File: config.mk
export PLATFORM = ihp-sg13g2
export DESIGN_NAME = wave_gen
export DESIGN_NICKNAME = d
export VERILOG_FILES = /design/src/rtl/wave_gen_pkg.sv /design/src/rtl/wave_tick_gen.sv /design/src/rtl/wave_gen.sv
export SDC_FILE = /design/constraint.sdc
export NUM_CORES = 1
export LEC_CHECK = 0
export ABC_CLOCK_PERIOD_IN_PS = 3100
export BUFFER_PORTS_ARGS = -buffer_cell sg13g2_buf_2
export CAP_MARGIN = 20
export CORE_MARGIN = 22
export CORE_UTILIZATION = 50
export CTS_CLUSTER_SIZE = 8
export DETAILED_ROUTE_END_ITERATION = 16
export PLACE_DENSITY = 0.76
export SYNTH_ARGS = -nofsm -noshare
export SYNTH_HDL_FRONTEND = slang
export SYNTH_HIERARCHICAL = 1
export SYNTH_SLANG_ARGS = --single-unit
export TNS_END_PERCENT = 30
File: constraint.sdc
create_clock -name clk -period 3.1 [get_ports clk]
set_clock_uncertainty 0.1 [all_clocks]
set_input_delay 0.155 -clock clk [delete_from_list [all_inputs] [get_ports clk]]
set_output_delay 0.155 -clock clk [all_outputs]
set_load 0.02 [all_outputs]
File: src/rtl/wave_gen_pkg.sv
// wave_gen_pkg
//   Shared encodings for the multi-mode waveform generator.
//   - MODE_*  : waveform select codes driven on wave_gen.mode
//   - dir_t   : triangle ramp direction (two-state machine, UP/DN)
package wave_gen_pkg;

    localparam logic [1:0] MODE_TRI    = 2'd0;
    localparam logic [1:0] MODE_SAW_UP = 2'd1;
    localparam logic [1:0] MODE_SQUARE = 2'd2;
    localparam logic [1:0] MODE_SAW_DN = 2'd3;

    typedef enum logic {
        DIR_UP = 1'b0,
        DIR_DN = 1'b1
    } dir_t;

endpackage

File: src/rtl/wave_tick_gen.sv
// wave_tick_gen
//   Prescaler: asserts o_tick once every (i_prescaler + 1) enabled cycles.
//   Ports:
//     i_clk       : clock, all logic on posedge
//     i_rst       : synchronous active-high reset, clears the counter
//     i_ena       : run enable; when low the counter is held at 0
//     i_restart   : synchronous phase restart; clears the counter, masks tick
//     i_prescaler : step period minus one (P)
//     o_tick      : combinational, high on the cycle whose edge is a step
module wave_tick_gen #(
    parameter int PRESC_W = 16
) (
    input  logic               i_clk,
    input  logic               i_rst,
    input  logic               i_ena,
    input  logic               i_restart,
    input  logic [PRESC_W-1:0] i_prescaler,
    output logic               o_tick
);

    localparam logic [PRESC_W-1:0] ONE = PRESC_W'(1);

    logic [PRESC_W-1:0] r_count;
    logic               w_at_limit;

    // ">=" rather than "==" so a prescaler lowered below the running count
    // still ticks on the next cycle instead of waiting for a full wrap.
    assign w_at_limit = (r_count >= i_prescaler);
    assign o_tick     = i_ena & ~i_restart & w_at_limit;

    always_ff @(posedge i_clk) begin
        if (i_rst || i_restart || !i_ena) begin
            r_count <= '0;
        end else if (w_at_limit) begin
            r_count <= '0;
        end else begin
            r_count <= r_count + ONE;
        end
    end

endmodule

File: src/rtl/wave_gen.sv
// wave_gen
//   Multi-mode waveform generator: triangle, saw-up, square, saw-down from 0
//   to a live amplitude A, stepping once per prescaler tick.
//   Optional macro WAVE_GEN_SYNC_EN adds input sync_in (phase restart).
//   Ports:
//     clk          : clock
//     rst          : synchronous active-high reset
//     ena          : run enable (phase held while low)
//     mode         : 0 triangle, 1 saw-up, 2 square, 3 saw-down
//     amplitude    : peak value A
//     prescaler    : step period minus one
//     sync_in      : (WAVE_GEN_SYNC_EN only) restart phase
//     data         : registered sample
//     period_start : one-cycle strobe at start of each period
//     o_dbg_dir    : current triangle direction state
//   Handshake: none; data/period_start update only on tick edges and
//   period_start is low on every other cycle.
module wave_gen
    import wave_gen_pkg::*;
#(
    parameter int DATA_W  = 16,
    parameter int PRESC_W = 16
) (
    input  logic               clk,
    input  logic               rst,
    input  logic               ena,
    input  logic [1:0]         mode,
    input  logic [DATA_W-1:0]  amplitude,
    input  logic [PRESC_W-1:0] prescaler,
`ifdef WAVE_GEN_SYNC_EN
    input  logic               sync_in,
`endif
    output logic [DATA_W-1:0]  data,
    output logic               period_start,
    output dir_t               o_dbg_dir
);

    localparam logic [DATA_W-1:0] ONE = DATA_W'(1);

    logic [DATA_W-1:0] r_data, w_data_nx;
    logic              r_ps, w_ps_nx;
    dir_t              r_dir, w_dir_nx;
    logic [DATA_W-1:0] r_cnt, w_cnt_nx;
    logic              r_level, w_level_nx;
    logic [1:0]        r_mode_q;
    logic              w_restart;
    logic              w_tick;

`ifdef WAVE_GEN_SYNC_EN
    assign w_restart = sync_in | (mode != r_mode_q);
`else
    assign w_restart = (mode != r_mode_q);
`endif

    wave_tick_gen #(.PRESC_W(PRESC_W)) u_tick (
        .i_clk       (clk),
        .i_rst       (rst),
        .i_ena       (ena),
        .i_restart   (w_restart),
        .i_prescaler (prescaler),
        .o_tick      (w_tick)
    );

    always_ff @(posedge clk) begin
        if (rst) begin
            r_data   <= '0;
            r_ps     <= 1'b0;
            r_dir    <= DIR_UP;
            r_cnt    <= '0;
            r_level  <= 1'b0;
            r_mode_q <= mode;
        end else begin
            r_data   <= w_data_nx;
            r_ps     <= w_ps_nx;
            r_dir    <= w_dir_nx;
            r_cnt    <= w_cnt_nx;
            r_level  <= w_level_nx;
            r_mode_q <= mode;
        end
    end

    always_comb begin
        w_data_nx  = r_data;
        w_ps_nx    = 1'b0;
        w_dir_nx   = r_dir;
        w_cnt_nx   = r_cnt;
        w_level_nx = r_level;
        if (w_restart) begin
            // Restart wins over a coincident tick and never strobes.
            w_data_nx  = '0;
            w_dir_nx   = DIR_UP;
            w_cnt_nx   = '0;
            w_level_nx = 1'b0;
        end else if (w_tick) begin
            case (r_mode_q)
                MODE_TRI: begin
                    if (amplitude == '0) begin
                        w_data_nx = '0;
                    end else if (r_data > amplitude) begin
                        // Amplitude lowered below the sample: clamp, descend.
                        w_data_nx = amplitude;
                        w_dir_nx  = DIR_DN;
                    end else if (r_dir == DIR_UP) begin
                        if (r_data == amplitude) begin
                            w_data_nx = amplitude - ONE;
                            w_dir_nx  = DIR_DN;
                        end else begin
                            w_data_nx = r_data + ONE;
                        end
                    end else if (r_data == '0) begin
                        w_data_nx = ONE;
                        w_dir_nx  = DIR_UP;
                        w_ps_nx   = 1'b1;
                    end else begin
                        w_data_nx = r_data - ONE;
                    end
                end
                MODE_SAW_UP: begin
                    if (r_data >= amplitude) begin
                        w_data_nx = '0;
                        w_ps_nx   = 1'b1;
                    end else begin
                        w_data_nx = r_data + ONE;
                    end
                end
                MODE_SQUARE: begin
                    if (r_cnt >= amplitude) begin
                        w_cnt_nx   = '0;
                        w_level_nx = ~r_level;
                    end else begin
                        w_cnt_nx = r_cnt + ONE;
                    end
                    w_data_nx = w_level_nx ? amplitude : '0;
                    w_ps_nx   = w_level_nx & ~r_level;
                end
                MODE_SAW_DN: begin
                    if (r_data == '0) begin
                        w_data_nx = amplitude;
                        w_ps_nx   = 1'b1;
                    end else if (r_data > amplitude) begin
                        w_data_nx = amplitude;
                    end else begin
                        w_data_nx = r_data - ONE;
                    end
                end
                default: ;
            endcase
        end
    end

    assign data         = r_data;
    assign period_start = r_ps;
    assign o_dbg_dir    = r_dir;

endmodule

# After elaboration in Yosys (flattened, before gate mapping)

Cells that the tools add are included.

Flip-flop bits (word level): 53
Latch bits: 0
RAM bits: 0
ROM bits: 0
Output and inout bits: 18
Memories kept: 0

Add/sub/neg operators: 5
Multipliers: 0
Div/mod/pow operators: 0
Magnitude comparators: 4
Equality and inequality tests: 5
Shift operators: 0
Mux-type cells: 25
Bitwise gates (word level): 7
Reductions and logical operators: 11

Operators by type and width:

| kind                  | count |
|---|---|
| $mux 16               | 10 |
| $pmux 16 s4           | 1 |
| $add 16x1->16 const B | 3 |
| $ge 16x16->1          | 3 |
| $logic_not 16->1      | 2 |
| $sub 16x1->16 const B | 2 |
| $eq 16x16->1          | 1 |
| $gt 16x16->1          | 1 |
| $mux 1                | 13 |
| $eq 2x2->1 const B    | 2 |
| $not 1->1             | 4 |
| $pmux 1 s4            | 1 |
| $reduce_or 2->1       | 2 |
| $and 1x1->1           | 3 |
| $reduce_and 3->1      | 1 |
| $reduce_or 3->1       | 1 |
| $eq 2x1->1 const B    | 1 |
| $logic_not 2->1       | 1 |
| $logic_or 1x1->1      | 2 |
| $ne 2x2->1            | 1 |
| $reduce_and 2->1      | 1 |
| $logic_not 1->1       | 1 |

# Longest topological paths before layout

Gate-level depths: netlist (run 1).

Word-level depth: 8
Gate-level depth with buffers: 16
Gate-level depth less buffers: 14

# Cells and area by module

Netlist (run 1), hierarchy kept.

Modules (own cells, without submodules):

| module        | instances | cells each | area an instance (sq um) | sequential area each (sq um) |
|---|---|---|---|---|
| wave_gen      | 1         | 579        | 7409.7                   | 1812.6 |
| wave_tick_gen | 1         | 146        | 2072.0                   | 783.8 |

# Worst setup path after synthesis (run 1)

No wires, ideal clock.

Path kind: reg2reg
From: reg u_tick.r_count[8]
To: reg r_cnt[15]
Library setup time: 117 ps
Data arrival time: 2176 ps
Path slack: 707 ps
Cell stages (with the launch flop): 17
Path buffers: 2
Cells stage by stage: dfrbpq_1 -> nor2b_1 -> or4_1 -> nor4_2 -> and4_1 -> a221oi_1 -> buf_4 -> buf_8 -> nor2_2 -> nand2_2 -> nor4_2 -> nand4_1 -> nor2_2 -> and4_1 -> nand3_1 -> o21ai_1 -> and2_1

Word-level cells in the longest chain between the ends: 3

RTL lines:

| element                           | line                | source |
|---|---|---|
| start, declared                   | wave_tick_gen.sv:23 | `logic [PRESC_W-1:0] r_count;` |
| start signal, assigned            | wave_tick_gen.sv:37 | `r_count <= r_count + ONE;` |
| $ge 16x16->1                      | wave_tick_gen.sv:28 | `assign w_at_limit = (r_count >= i_prescaler);` |
| $and 1x1->1                       | wave_tick_gen.sv:29 | `assign o_tick = i_ena & ~i_restart & w_at_limit;` |
| net w_tick                        | wave_gen.sv:47      | `logic w_tick;` |
| $reduce_and 2->1 (no source line) | -                   |  |
| end signal, assigned              | wave_gen.sv:76      | `r_cnt <= w_cnt_nx;` |
| end, declared                     | wave_gen.sv:43      | `logic [DATA_W-1:0] r_cnt, w_cnt_nx;` |

The timed path passes the listed nets, and every way through them passes these cells.
A chain may end at the register's enable or synchronous reset.

# Final worst setup path (run 1)

Ends and elaborated chain as after synthesis.

==> impl_metrics.toml, run 1 <==
[status]
status = "complete, no violations"

[synthesis]
synth_cell_types = 38
yosysTopAreaCellShare_pct = 27.4
ys_seq_area_share_pct = 27.4
synth_warnings = 4
synthCells = 725
yosysTopAreaCell = "dfrbpq_1"
synth_area_sq_um = 9480
synth.top_cells.by_area = "dfrbpq_1 (27%), xnor2_1 (7.8%), o21ai_1 (5.9%), nand2b_1 (5.3%), xor2_1 (4.6%)"
synth_area_per_cell_sq_um = 13.1
synth-seq-cells = 53

[global_route]
grt_pass1_vias = 5083
grt_first_pass_wirelength_mm = 32.3
antenna_found_initial = 0
grt_max_degree = 9
grt-ovfl-total = 0
grt_use_total_pct = 8.33

[worst_setup_path]
reg2reg_slack_ps = 470
worst_setup_path_end_kind = "flip-flop"
crit_type = "flip-flop to flip-flop"
crit_fanout = 6
cp-start-kind = "flip-flop"
worstPathRequired_ps = 3120
worstPathArrival_ps = 2650

[sta]
fin_crit_sh_pct = 84.8
fmax_mhz = 380
drv_fanout = 0
tns_ps = 0
layout_min_cycle_time_ps = 2630
worstMarginPinSlew_ps = 460
rsz0062_at_grt = "no"
slew_headroom_pct = 81.7
final-hold-violation-count = 0
drv_slew = 0
finalSetupViolCount = 0

[detailed_routing]
vias = 5243
antenna_left = 0
drt-metal2-wl_mm = 10.9
wl_metal3_mm = 8.53
drcViolationCount = 0
wl_metal4_um = 939
drt_pass1_iterations = 5
via_per_inst = 6.30
drt_iter0_markers = 354
avgRoutedWirePerCell_um = 24.5
wl_mm = 20.4

[cts]
clk_path_buf_depth = 2
clock_latency_ps = 250
tritoncts = "done"
clk_pin_slew_ps = 60
cts-root-buf = "buf_4"
cts-htree-levels = 3
numCtsBuffers = 9
cts_resized = 0
cts_sinks = 53

[power]
switchingPower_mw = 0.241
p_int_mw = 1.08
seq_power_share_pct = 69.9
power.density_nw_per_um2 = 130
pwr-share-comb_pct = 9.1
p_total_mw = 1.32
leakagePower_nw = 559
pwr-share-clk_pct = 21.0
p_sw_share_pct = 18.2
vdd_ir_drop_max_v = 0.00230

[floorplan]
die_y_um = 182
core_area_sq_um = 18700
ios = 55
dieArea_sq_um = 33000
num_rows = 36
fp.dieW_um = 182
num_tap_cells = 0
start_util_pct = 50.8

[layout]
drive_gt1_share_pct = 9.50
antenna_cells = 0
fin_nets = 868
area_growth_pct = 7.33

[place]
hpwlAfterDp_mm = 16.5
portBuffers = 54
gp_congestion = 0.489

[flow_run]
max-cap-violations = 0

[worst_hold_path]
worstHoldPathType = "input port to flip-flop"
==> state kept, by name, summed over array words and instances (netlist names) <==
register / count
data: 16
r_cnt: 16
u_tick/r_count: 16
r_mode_q: 2
o_dbg_dir: 1
period_start: 1
r_level: 1
==> timing repair <==
action                                 4_1_cts  5_1_grt
setup buffers                                0        0
hold buffers                                 2        0
endpoints found under the hold margin        2        0
==> metal layers <==
layer | vias up | track usage (%) | share of wire (%)
Metal5 | - | 0 | 0.32
Metal4 | 6 | 0.0409 | 4.6
Metal3 | 197 | 12.7 | 42
Metal2 | 2369 | 21.6 | 53
Metal1 | 2671 | - | -
==> final timing paths <==
kind	start	endpoint	cells past startpoint
worst max-delay path	u_tick/r_count[8]	r_cnt[15]	14
worst min-delay path	amplitude[2]	data[2]	3
worst max register to register	u_tick/r_count[8]	r_cnt[15]	14
worst min register to register	r_level	r_level	2
==> area by class of cell <==
| cell class | instances | area, sq um |
|---|---|---|
| multi-input combinational | 576 | 5980 |
| inverter | 33 | 185 |
| timing repair buffer | 105 | 880 |
| clock inverter | 3 | 16.3 |
| tie | 53 | 385 |
| fill | 1132 | 8500 |
| clock buffer | 9 | 131 |
| sequential | 53 | 2600 |
==> Yosys cell counts <==
library cell  instances
nand3_1              23
tiehi                 2
or4_1                 6
a21oi_2               1
nor2b_1              37
nor2_1               49
mux2_1                9
buf_2                22
and4_1                6
buf_4                 7
nand4_1              15
nor3_2                1
buf_16                1
nor2_2                2
a21oi_1              45
nand2b_1             55
nor4_1                9
and2_1               32
a22oi_1               9
buf_8                 8
o21ai_1              62
nand2_1              43
or3_1                 6
a221oi_1             22
dfrbpq_1             53
nand2_2               2
a21o_1                6
inv_1                32
nor3_1               35
buf_1                23
and3_1                1
or2_1                 9
inv_4                 1
xnor2_1              51
xor2_1               30
nor4_2                6
nand3b_1              2
nor2b_2               2
==> cell usage in the layout, fill, tap and decap left out, drive strengths merged, types with 9 or more instances in the layout <==
master | Yosys | routed
and2 | 32 | 32
dfrbpq | 53 | 53
o21ai | 62 | 62
nor4 | 15 | 15
nor3 | 36 | 36
xor2 | 30 | 30
nand3 | 23 | 23
mux2 | 9 | 9
buf | 61 | 112
nor2 | 51 | 51
a221oi | 22 | 22
inv | 33 | 36
nor2b | 39 | 39
a21oi | 46 | 46
nand2b | 55 | 55
a22oi | 9 | 9
xnor2 | 51 | 51
tiehi | 2 | 53
or2 | 9 | 9
nand4 | 15 | 15
nand2 | 45 | 45
==> power groups by stage <==
stage,Clock [mW],Combinational [mW],Sequential [mW]
6_report,0.277,0.121,0.923
5_1_grt,0.312,0.132,0.921
4_1_cts,0.284,0.118,0.922
3_5_place_dp,0,0.116,0.938
3_3_place_gp,0,0.113,0.937
2_1_floorplan,0,0.0894,0.936
==> cells by family after synthesis <==
kind of cell	synth area share (%)
AND/OR/NAND/NOR	33.4
AO/OA/AOI/OAI	15.6
buffers and inverters	9.36
XOR/XNOR	12.4
flip-flops	27.4
multiplexers	1.72
other	0.153
==> per-stage QoR <==
stage / cells / util, % / cell area [sq um] / worst slack, ps / hold slack (ps)
final: 832 / 54.5 / 10200 / 472 / 57.9
after global routing: 832 / 54.5 / 10200 / 259 / 47.2
after CTS: 832 / 54.5 / 10200 / 471 / 43.4
after detailed placement: 818 / 53.5 / 10000 / 494 / 159
after global placement: 818 / 53.5 / 10000 / 568 / 158
after floorplan: 776 / - / 9850 / 707 / 87.2
==> worst max-delay path, cell delays in order, from the launching register on <==
cell and delay [ps]:
dfrbpq_1 240, nor2b_1 110, or4_1 220, nor4_2 100
and4_1 180, a221oi_1 130, nor2_2 190, nand2_2 120
nor4_2 210, nand4_1 220, nor2_2 140, and4_1 220
nand3_1 140, o21ai_1 110, and2_1 100
(Power assumes the default switching activity.)
==> inputs of run 2 (changes only) <==
- ABC_CLOCK_PERIOD_IN_PS: 3100 -> 2600
- clock period: 3.1 -> 2.6 ns (I/O delays scaled with it)
==> impl_metrics.toml, run 2 (synthesis gave the netlist of run 1 again) <==
[floorplan]
num_rows = 36
fp.dieW_um = 182
dieArea_sq_um = 33000
core_area_sq_um = 18700
num_tap_cells = 0
die_y_um = 182
ios = 55
start_util_pct = 50.8

[sta]
drv_slew = 0
drv_fanout = 0
rsz0062_at_grt = "yes"
slew_headroom_pct = 82.2
layout_min_cycle_time_ps = 2500
final-hold-violation-count = 0
finalSetupViolCount = 0
worstMarginPinSlew_ps = 447
fin_crit_sh_pct = 96.3
fmax_mhz = 399

[global_route]
grt_pass1_vias = 5242
antenna_found_initial = 0
grt_use_total_pct = 8.57
grt-ovfl-total = 0
grt_max_degree = 9
grt_first_pass_wirelength_mm = 33.4

[worst_setup_path]
cp_top_family = "simple AND/OR/NAND/NOR gates"
rr_worst_depth = 14
critPathMaxStageDelay_ps = 230
critical_path.cell_chain = "nor2b_2 > or4_1 > nor4_2 > and4_1 > a221oi_1 > nor2_2 > nand2_2 > nor4_2 > nand4_1 > nor2_2 > and4_1 > nand3_1 > o21ai_1 > and2_1"
r2r_end = "r_cnt[15]"
worstPathArrival_ps = 2540
crit_type = "flip-flop to flip-flop"
reg2reg_slack_ps = 100
crit_fanout = 5
path_buf_inv = 0
critPathSlowestCell = "nand4_1"
cp-start-kind = "flip-flop"
worstPathRequired_ps = 2640
worst_setup_path_end_kind = "flip-flop"
worstReg2RegStart = "u_tick/r_count[8]"

[worst_hold_path]
holdPathStages = 3
min_to = "data[2]"
hp-start = "amplitude[2]"
worstHoldPathType = "input port to flip-flop"

[layout]
final_cell_mix = "buf_1 (63), o21ai_1 (62), nand2b_1 (55)"
fin_nets = 883
layoutNonFillerInstCount = 847
fin_area_sq_um = 10300
drive_gt1_share_pct = 9.68
finish.utilization_pct = 55.2
antenna_cells = 0
area_growth_pct = 8.67
layout_commonest_cell = "buf_1"

[power]
p_int_mw = 1.29
pwr-share-comb_pct = 9.4
p_total_mw = 1.57
switchingPower_mw = 0.281
seq_power_share_pct = 70.1
power.density_nw_per_um2 = 152
p_sw_share_pct = 17.9
pwr-share-clk_pct = 20.5
leakagePower_nw = 556
vdd_ir_drop_max_v = 0.00244

[detailed_routing]
via_per_inst = 6.35
antenna_left = 0
drcViolationCount = 0
vias = 5382
drt_pass1_iterations = 5
wl_mm = 21.2
avgRoutedWirePerCell_um = 25.0
drt_iter0_markers = 314

[flow_run]
max-cap-violations = 0

[place]
dpl.cell_count = 822
portBuffers = 54
gp_congestion = 0.486
hpwlAfterDp_mm = 16.9
placed_cell_area_sq_um = 10000

[cts]
cts-root-buf = "buf_4"
cts_sinks = 53
numCtsBuffers = 9
clock_latency_ps = 250
tritoncts = "done"
clk_path_buf_depth = 2
clk_pin_slew_ps = 60
cts-htree-levels = 3

[status]
status = "complete, no violations"
==> run 2: changes by cell type in the layout (fill, tap and decap cells not counted) <==
cell | before | now
buf_1 | 48 | 63
dfrbpq_1 | 53 | 51
dfrbpq_2 | 0 | 2
buf_2 | 55 | 54
dlygate4sd3_1 | 2 | 3
nand2_1 | 43 | 42
nand2_2 | 2 | 3
nor2b_1 | 37 | 36
nor2b_2 | 2 | 3
==> run 2: what timing repair did <==
action / in CTS / in global routing
gates resized for setup: 0 / 4
setup endpoints to repair: 0 / 3
setup buffers: 0 / 11
hold buffers: 3 / 0
endpoints found under the hold margin: 3 / 0
==> run 2: cell type report <==
cell class | instances | area, sq um
Clock buffer | 9 | 131
Clock inverter | 3 | 16.3
Fill cell | 1118 | 8380
Inverter | 33 | 185
Multi-Input combinational cell | 576 | 5990
Sequential cell | 53 | 2600
Tie cell | 53 | 385
Timing Repair Buffer | 120 | 996
==> run 2: per-stage QoR <==
step	TNS (ps)	worst slack [ps]	hold WS [ps]
after floorplan	0	207	62.2
after global routing	-168	-73.8	33.0
after detailed placement	0	86.8	132
final	0	95.6	45.9
after CTS	0	68.9	20.9
after global placement	0	209	133
==> run 2: worst max path at each step <==
stage | from | endpoint | slack (ps) | cells past startpoint
floorplan | u_tick/r_count[8] | r_cnt[15] | 210 | 16
global placement | u_tick/r_count[8] | r_cnt[15] | 210 | 14
detailed placement | u_tick/r_count[8] | r_cnt[15] | 90 | 14
CTS | u_tick/r_count[8] | r_cnt[15] | 70 | 14
global route | u_tick/r_count[8] | r_cnt[15] | -70 | 14
finish | u_tick/r_count[8] | r_cnt[15] | 100 | 14
==> run 2: power by group through the flow <==
stage / sequential (mW) / combinational [mW] / clock (mW)
floorplan: 1.12 / 0.107 / 0
global placement: 1.12 / 0.137 / 0
detailed placement: 1.12 / 0.140 / 0
CTS: 1.10 / 0.144 / 0.339
global route: 1.10 / 0.160 / 0.368
finish: 1.10 / 0.148 / 0.321
==> run 2: per-layer routing <==
metal / vias to the layer above / wire length (um) / GRT usage, %
Metal1: 2703 / - / -
Metal2: 2403 / 10700 / 22.2
Metal3: 271 / 8980 / 13.0
Metal4: 5 / 1400 / 0.232
Metal5: - / 38 / 0
==> run 2: worst register-to-register path: cells and delay by family (launching register included) <==
kind	cells	stage delay (ps)
AOI/OAI and AO/OA	2	270
DFF	1	210
and+or+nand+nor	12	1820
==> inputs of run 3 (changes only) <==
- MAX_ROUTING_LAYER: not set -> Metal4
==> impl_metrics.toml, run 3 (synthesis gave the netlist of run 1 again) <==
[layout]
layout_commonest_cell = "buf_1"
area_growth_pct = 8.67
antenna_cells = 0
fin_area_sq_um = 10300
fillCellCount = 1118
fin_nets = 883
finish.utilization_pct = 55.2
final_cell_mix = "buf_1 (63), o21ai_1 (62), nand2b_1 (55)"
multi_input_area_sq_um = 5990
drive_gt1_share_pct = 9.68
seq_area_sq_um = 2600

[status]
status = "complete, no violations"

[floorplan]
num_rows = 36
fp.dieW_um = 182
start_util_pct = 50.8
die_y_um = 182
ios = 55
num_tap_cells = 0
core_area_sq_um = 18700
dieArea_sq_um = 33000

[cts]
cts-htree-levels = 3
cts_sinks = 53
clk_pin_slew_ps = 60
cts-root-buf = "buf_4"
clk_path_buf_depth = 2
numCtsBuffers = 9
clock_latency_ps = 240
tritoncts = "done"

[detailed_routing]
antenna_left = 0
avgRoutedWirePerCell_um = 25.1
wl_mm = 21.3
via_per_inst = 6.37
drt_iter0_markers = 313
vias = 5393
drcViolationCount = 0
drt_pass1_iterations = 4

[sta]
rsz0062_at_grt = "yes"
worstMarginPinSlew_ps = 453
finalSetupViolCount = 0
final-hold-violation-count = 0
timing.hold.ws_ps = 52.9
layout_min_cycle_time_ps = 2510
slew_headroom_pct = 81.9
fmax_mhz = 399
fin_crit_sh_pct = 96.4
drv_fanout = 0
drv_slew = 0

[worst_setup_path]
crit_fanout = 5
crit_type = "flip-flop to flip-flop"
worstPathArrival_ps = 2540
worstPathRequired_ps = 2630
cp_top_family = "simple AND/OR/NAND/NOR gates"
critical_path.cell_chain = "nor2b_2 > or4_1 > nor4_2 > and4_1 > a221oi_1 > nor2_2 > nand2_2 > nor4_2 > nand4_1 > nor2_2 > and4_1 > nand3_1 > o21ai_1 > and2_1"
cp-start-kind = "flip-flop"
critPathSlowestCell = "nand4_1"
worst_setup_path_end_kind = "flip-flop"
path_buf_inv = 0
critPathMaxStageDelay_ps = 230

[worst_hold_path]
worstHoldPathType = "input port to flip-flop"

[place]
placed_cell_area_sq_um = 10000
hpwlAfterDp_mm = 16.9
portBuffers = 54
gp_congestion = 0.600

[flow_run]
max-cap-violations = 0

[global_route]
grt_max_degree = 9
grt-ovfl-total = 0
grt_first_pass_wirelength_mm = 33.5
antenna_found_initial = 0
grt_use_total_pct = 11.9
grt_pass1_vias = 5263

[power]
power.density_nw_per_um2 = 152
leakagePower_nw = 556
p_total_mw = 1.57
vdd_ir_drop_max_v = 0.00244
run 3: cell counts in the layout (fill, tap and decap cells not counted):
Identical to the previous run, type by type.
run 3: tightest hold or removal path, delay by kind of cell:
kind / cells / cell delay (ps)
compound gates: 1 / 70
buf+inv: 1 / 110
simple gates: 1 / 60
run 3: per-stage QoR:
stage / setup TNS [ps] / worst slack (ps) / cells
3_3_place_gp: 0 / 209 / 822
3_5_place_dp: 0 / 86.8 / 822
4_1_cts: 0 / 68.9 / 837
6_report: 0 / 93.4 / 847
5_1_grt: -174 / -71.8 / 847
2_1_floorplan: 0 / 207 / 776
run 3: layer usage:
layer / track usage [%] / wire [um] / part of all wire, %
Metal4: 0.232 / 1470 / 6.9
Metal5: - / 0 / 0
Metal2: 22.1 / 10700 / 50
Metal3: 13.0 / 9080 / 43
run 3: layout make-up:
| class | instances | area share [%] |
|---|---|---|
| multi-input combinational | 576 | 58.1 |
| sequential | 53 | 25.2 |
| timing repair buffer | 120 | 9.67 |
| tie | 53 | 3.73 |
| inverter | 33 | 1.80 |
| clock buffer | 9 | 1.27 |
| clock inverter | 3 | 0.158 |
run 3: worst paths after layout:
| kind | from | to | slack (ps) | cells past startpoint |
|---|---|---|---|---|
| worst max-delay path | u_tick/r_count[8] | r_cnt[15] | 90 | 14 |
| worst min register to register | o_dbg_dir | o_dbg_dir | 260 | 2 |
| worst max register to register | u_tick/r_count[8] | r_cnt[15] | 90 | 14 |
| worst min-delay path | amplitude[2] | data[2] | 50 | 3 |
run 3: power by group:
| group | switching, mW | internal, mW |
|---|---|---|
| sequential | 0.00287 | 1.10 |
| clock | 0.185 | 0.131 |
| combinational | 0.0889 | 0.0589 |
run 3: timing repair:
action / CTS / global route
setup buffers: 0 / 11
resized for setup: 0 / 4
setup endpoints to repair: 0 / 3
endpoints found under the hold margin: 3 / 0
hold buffers: 3 / 0
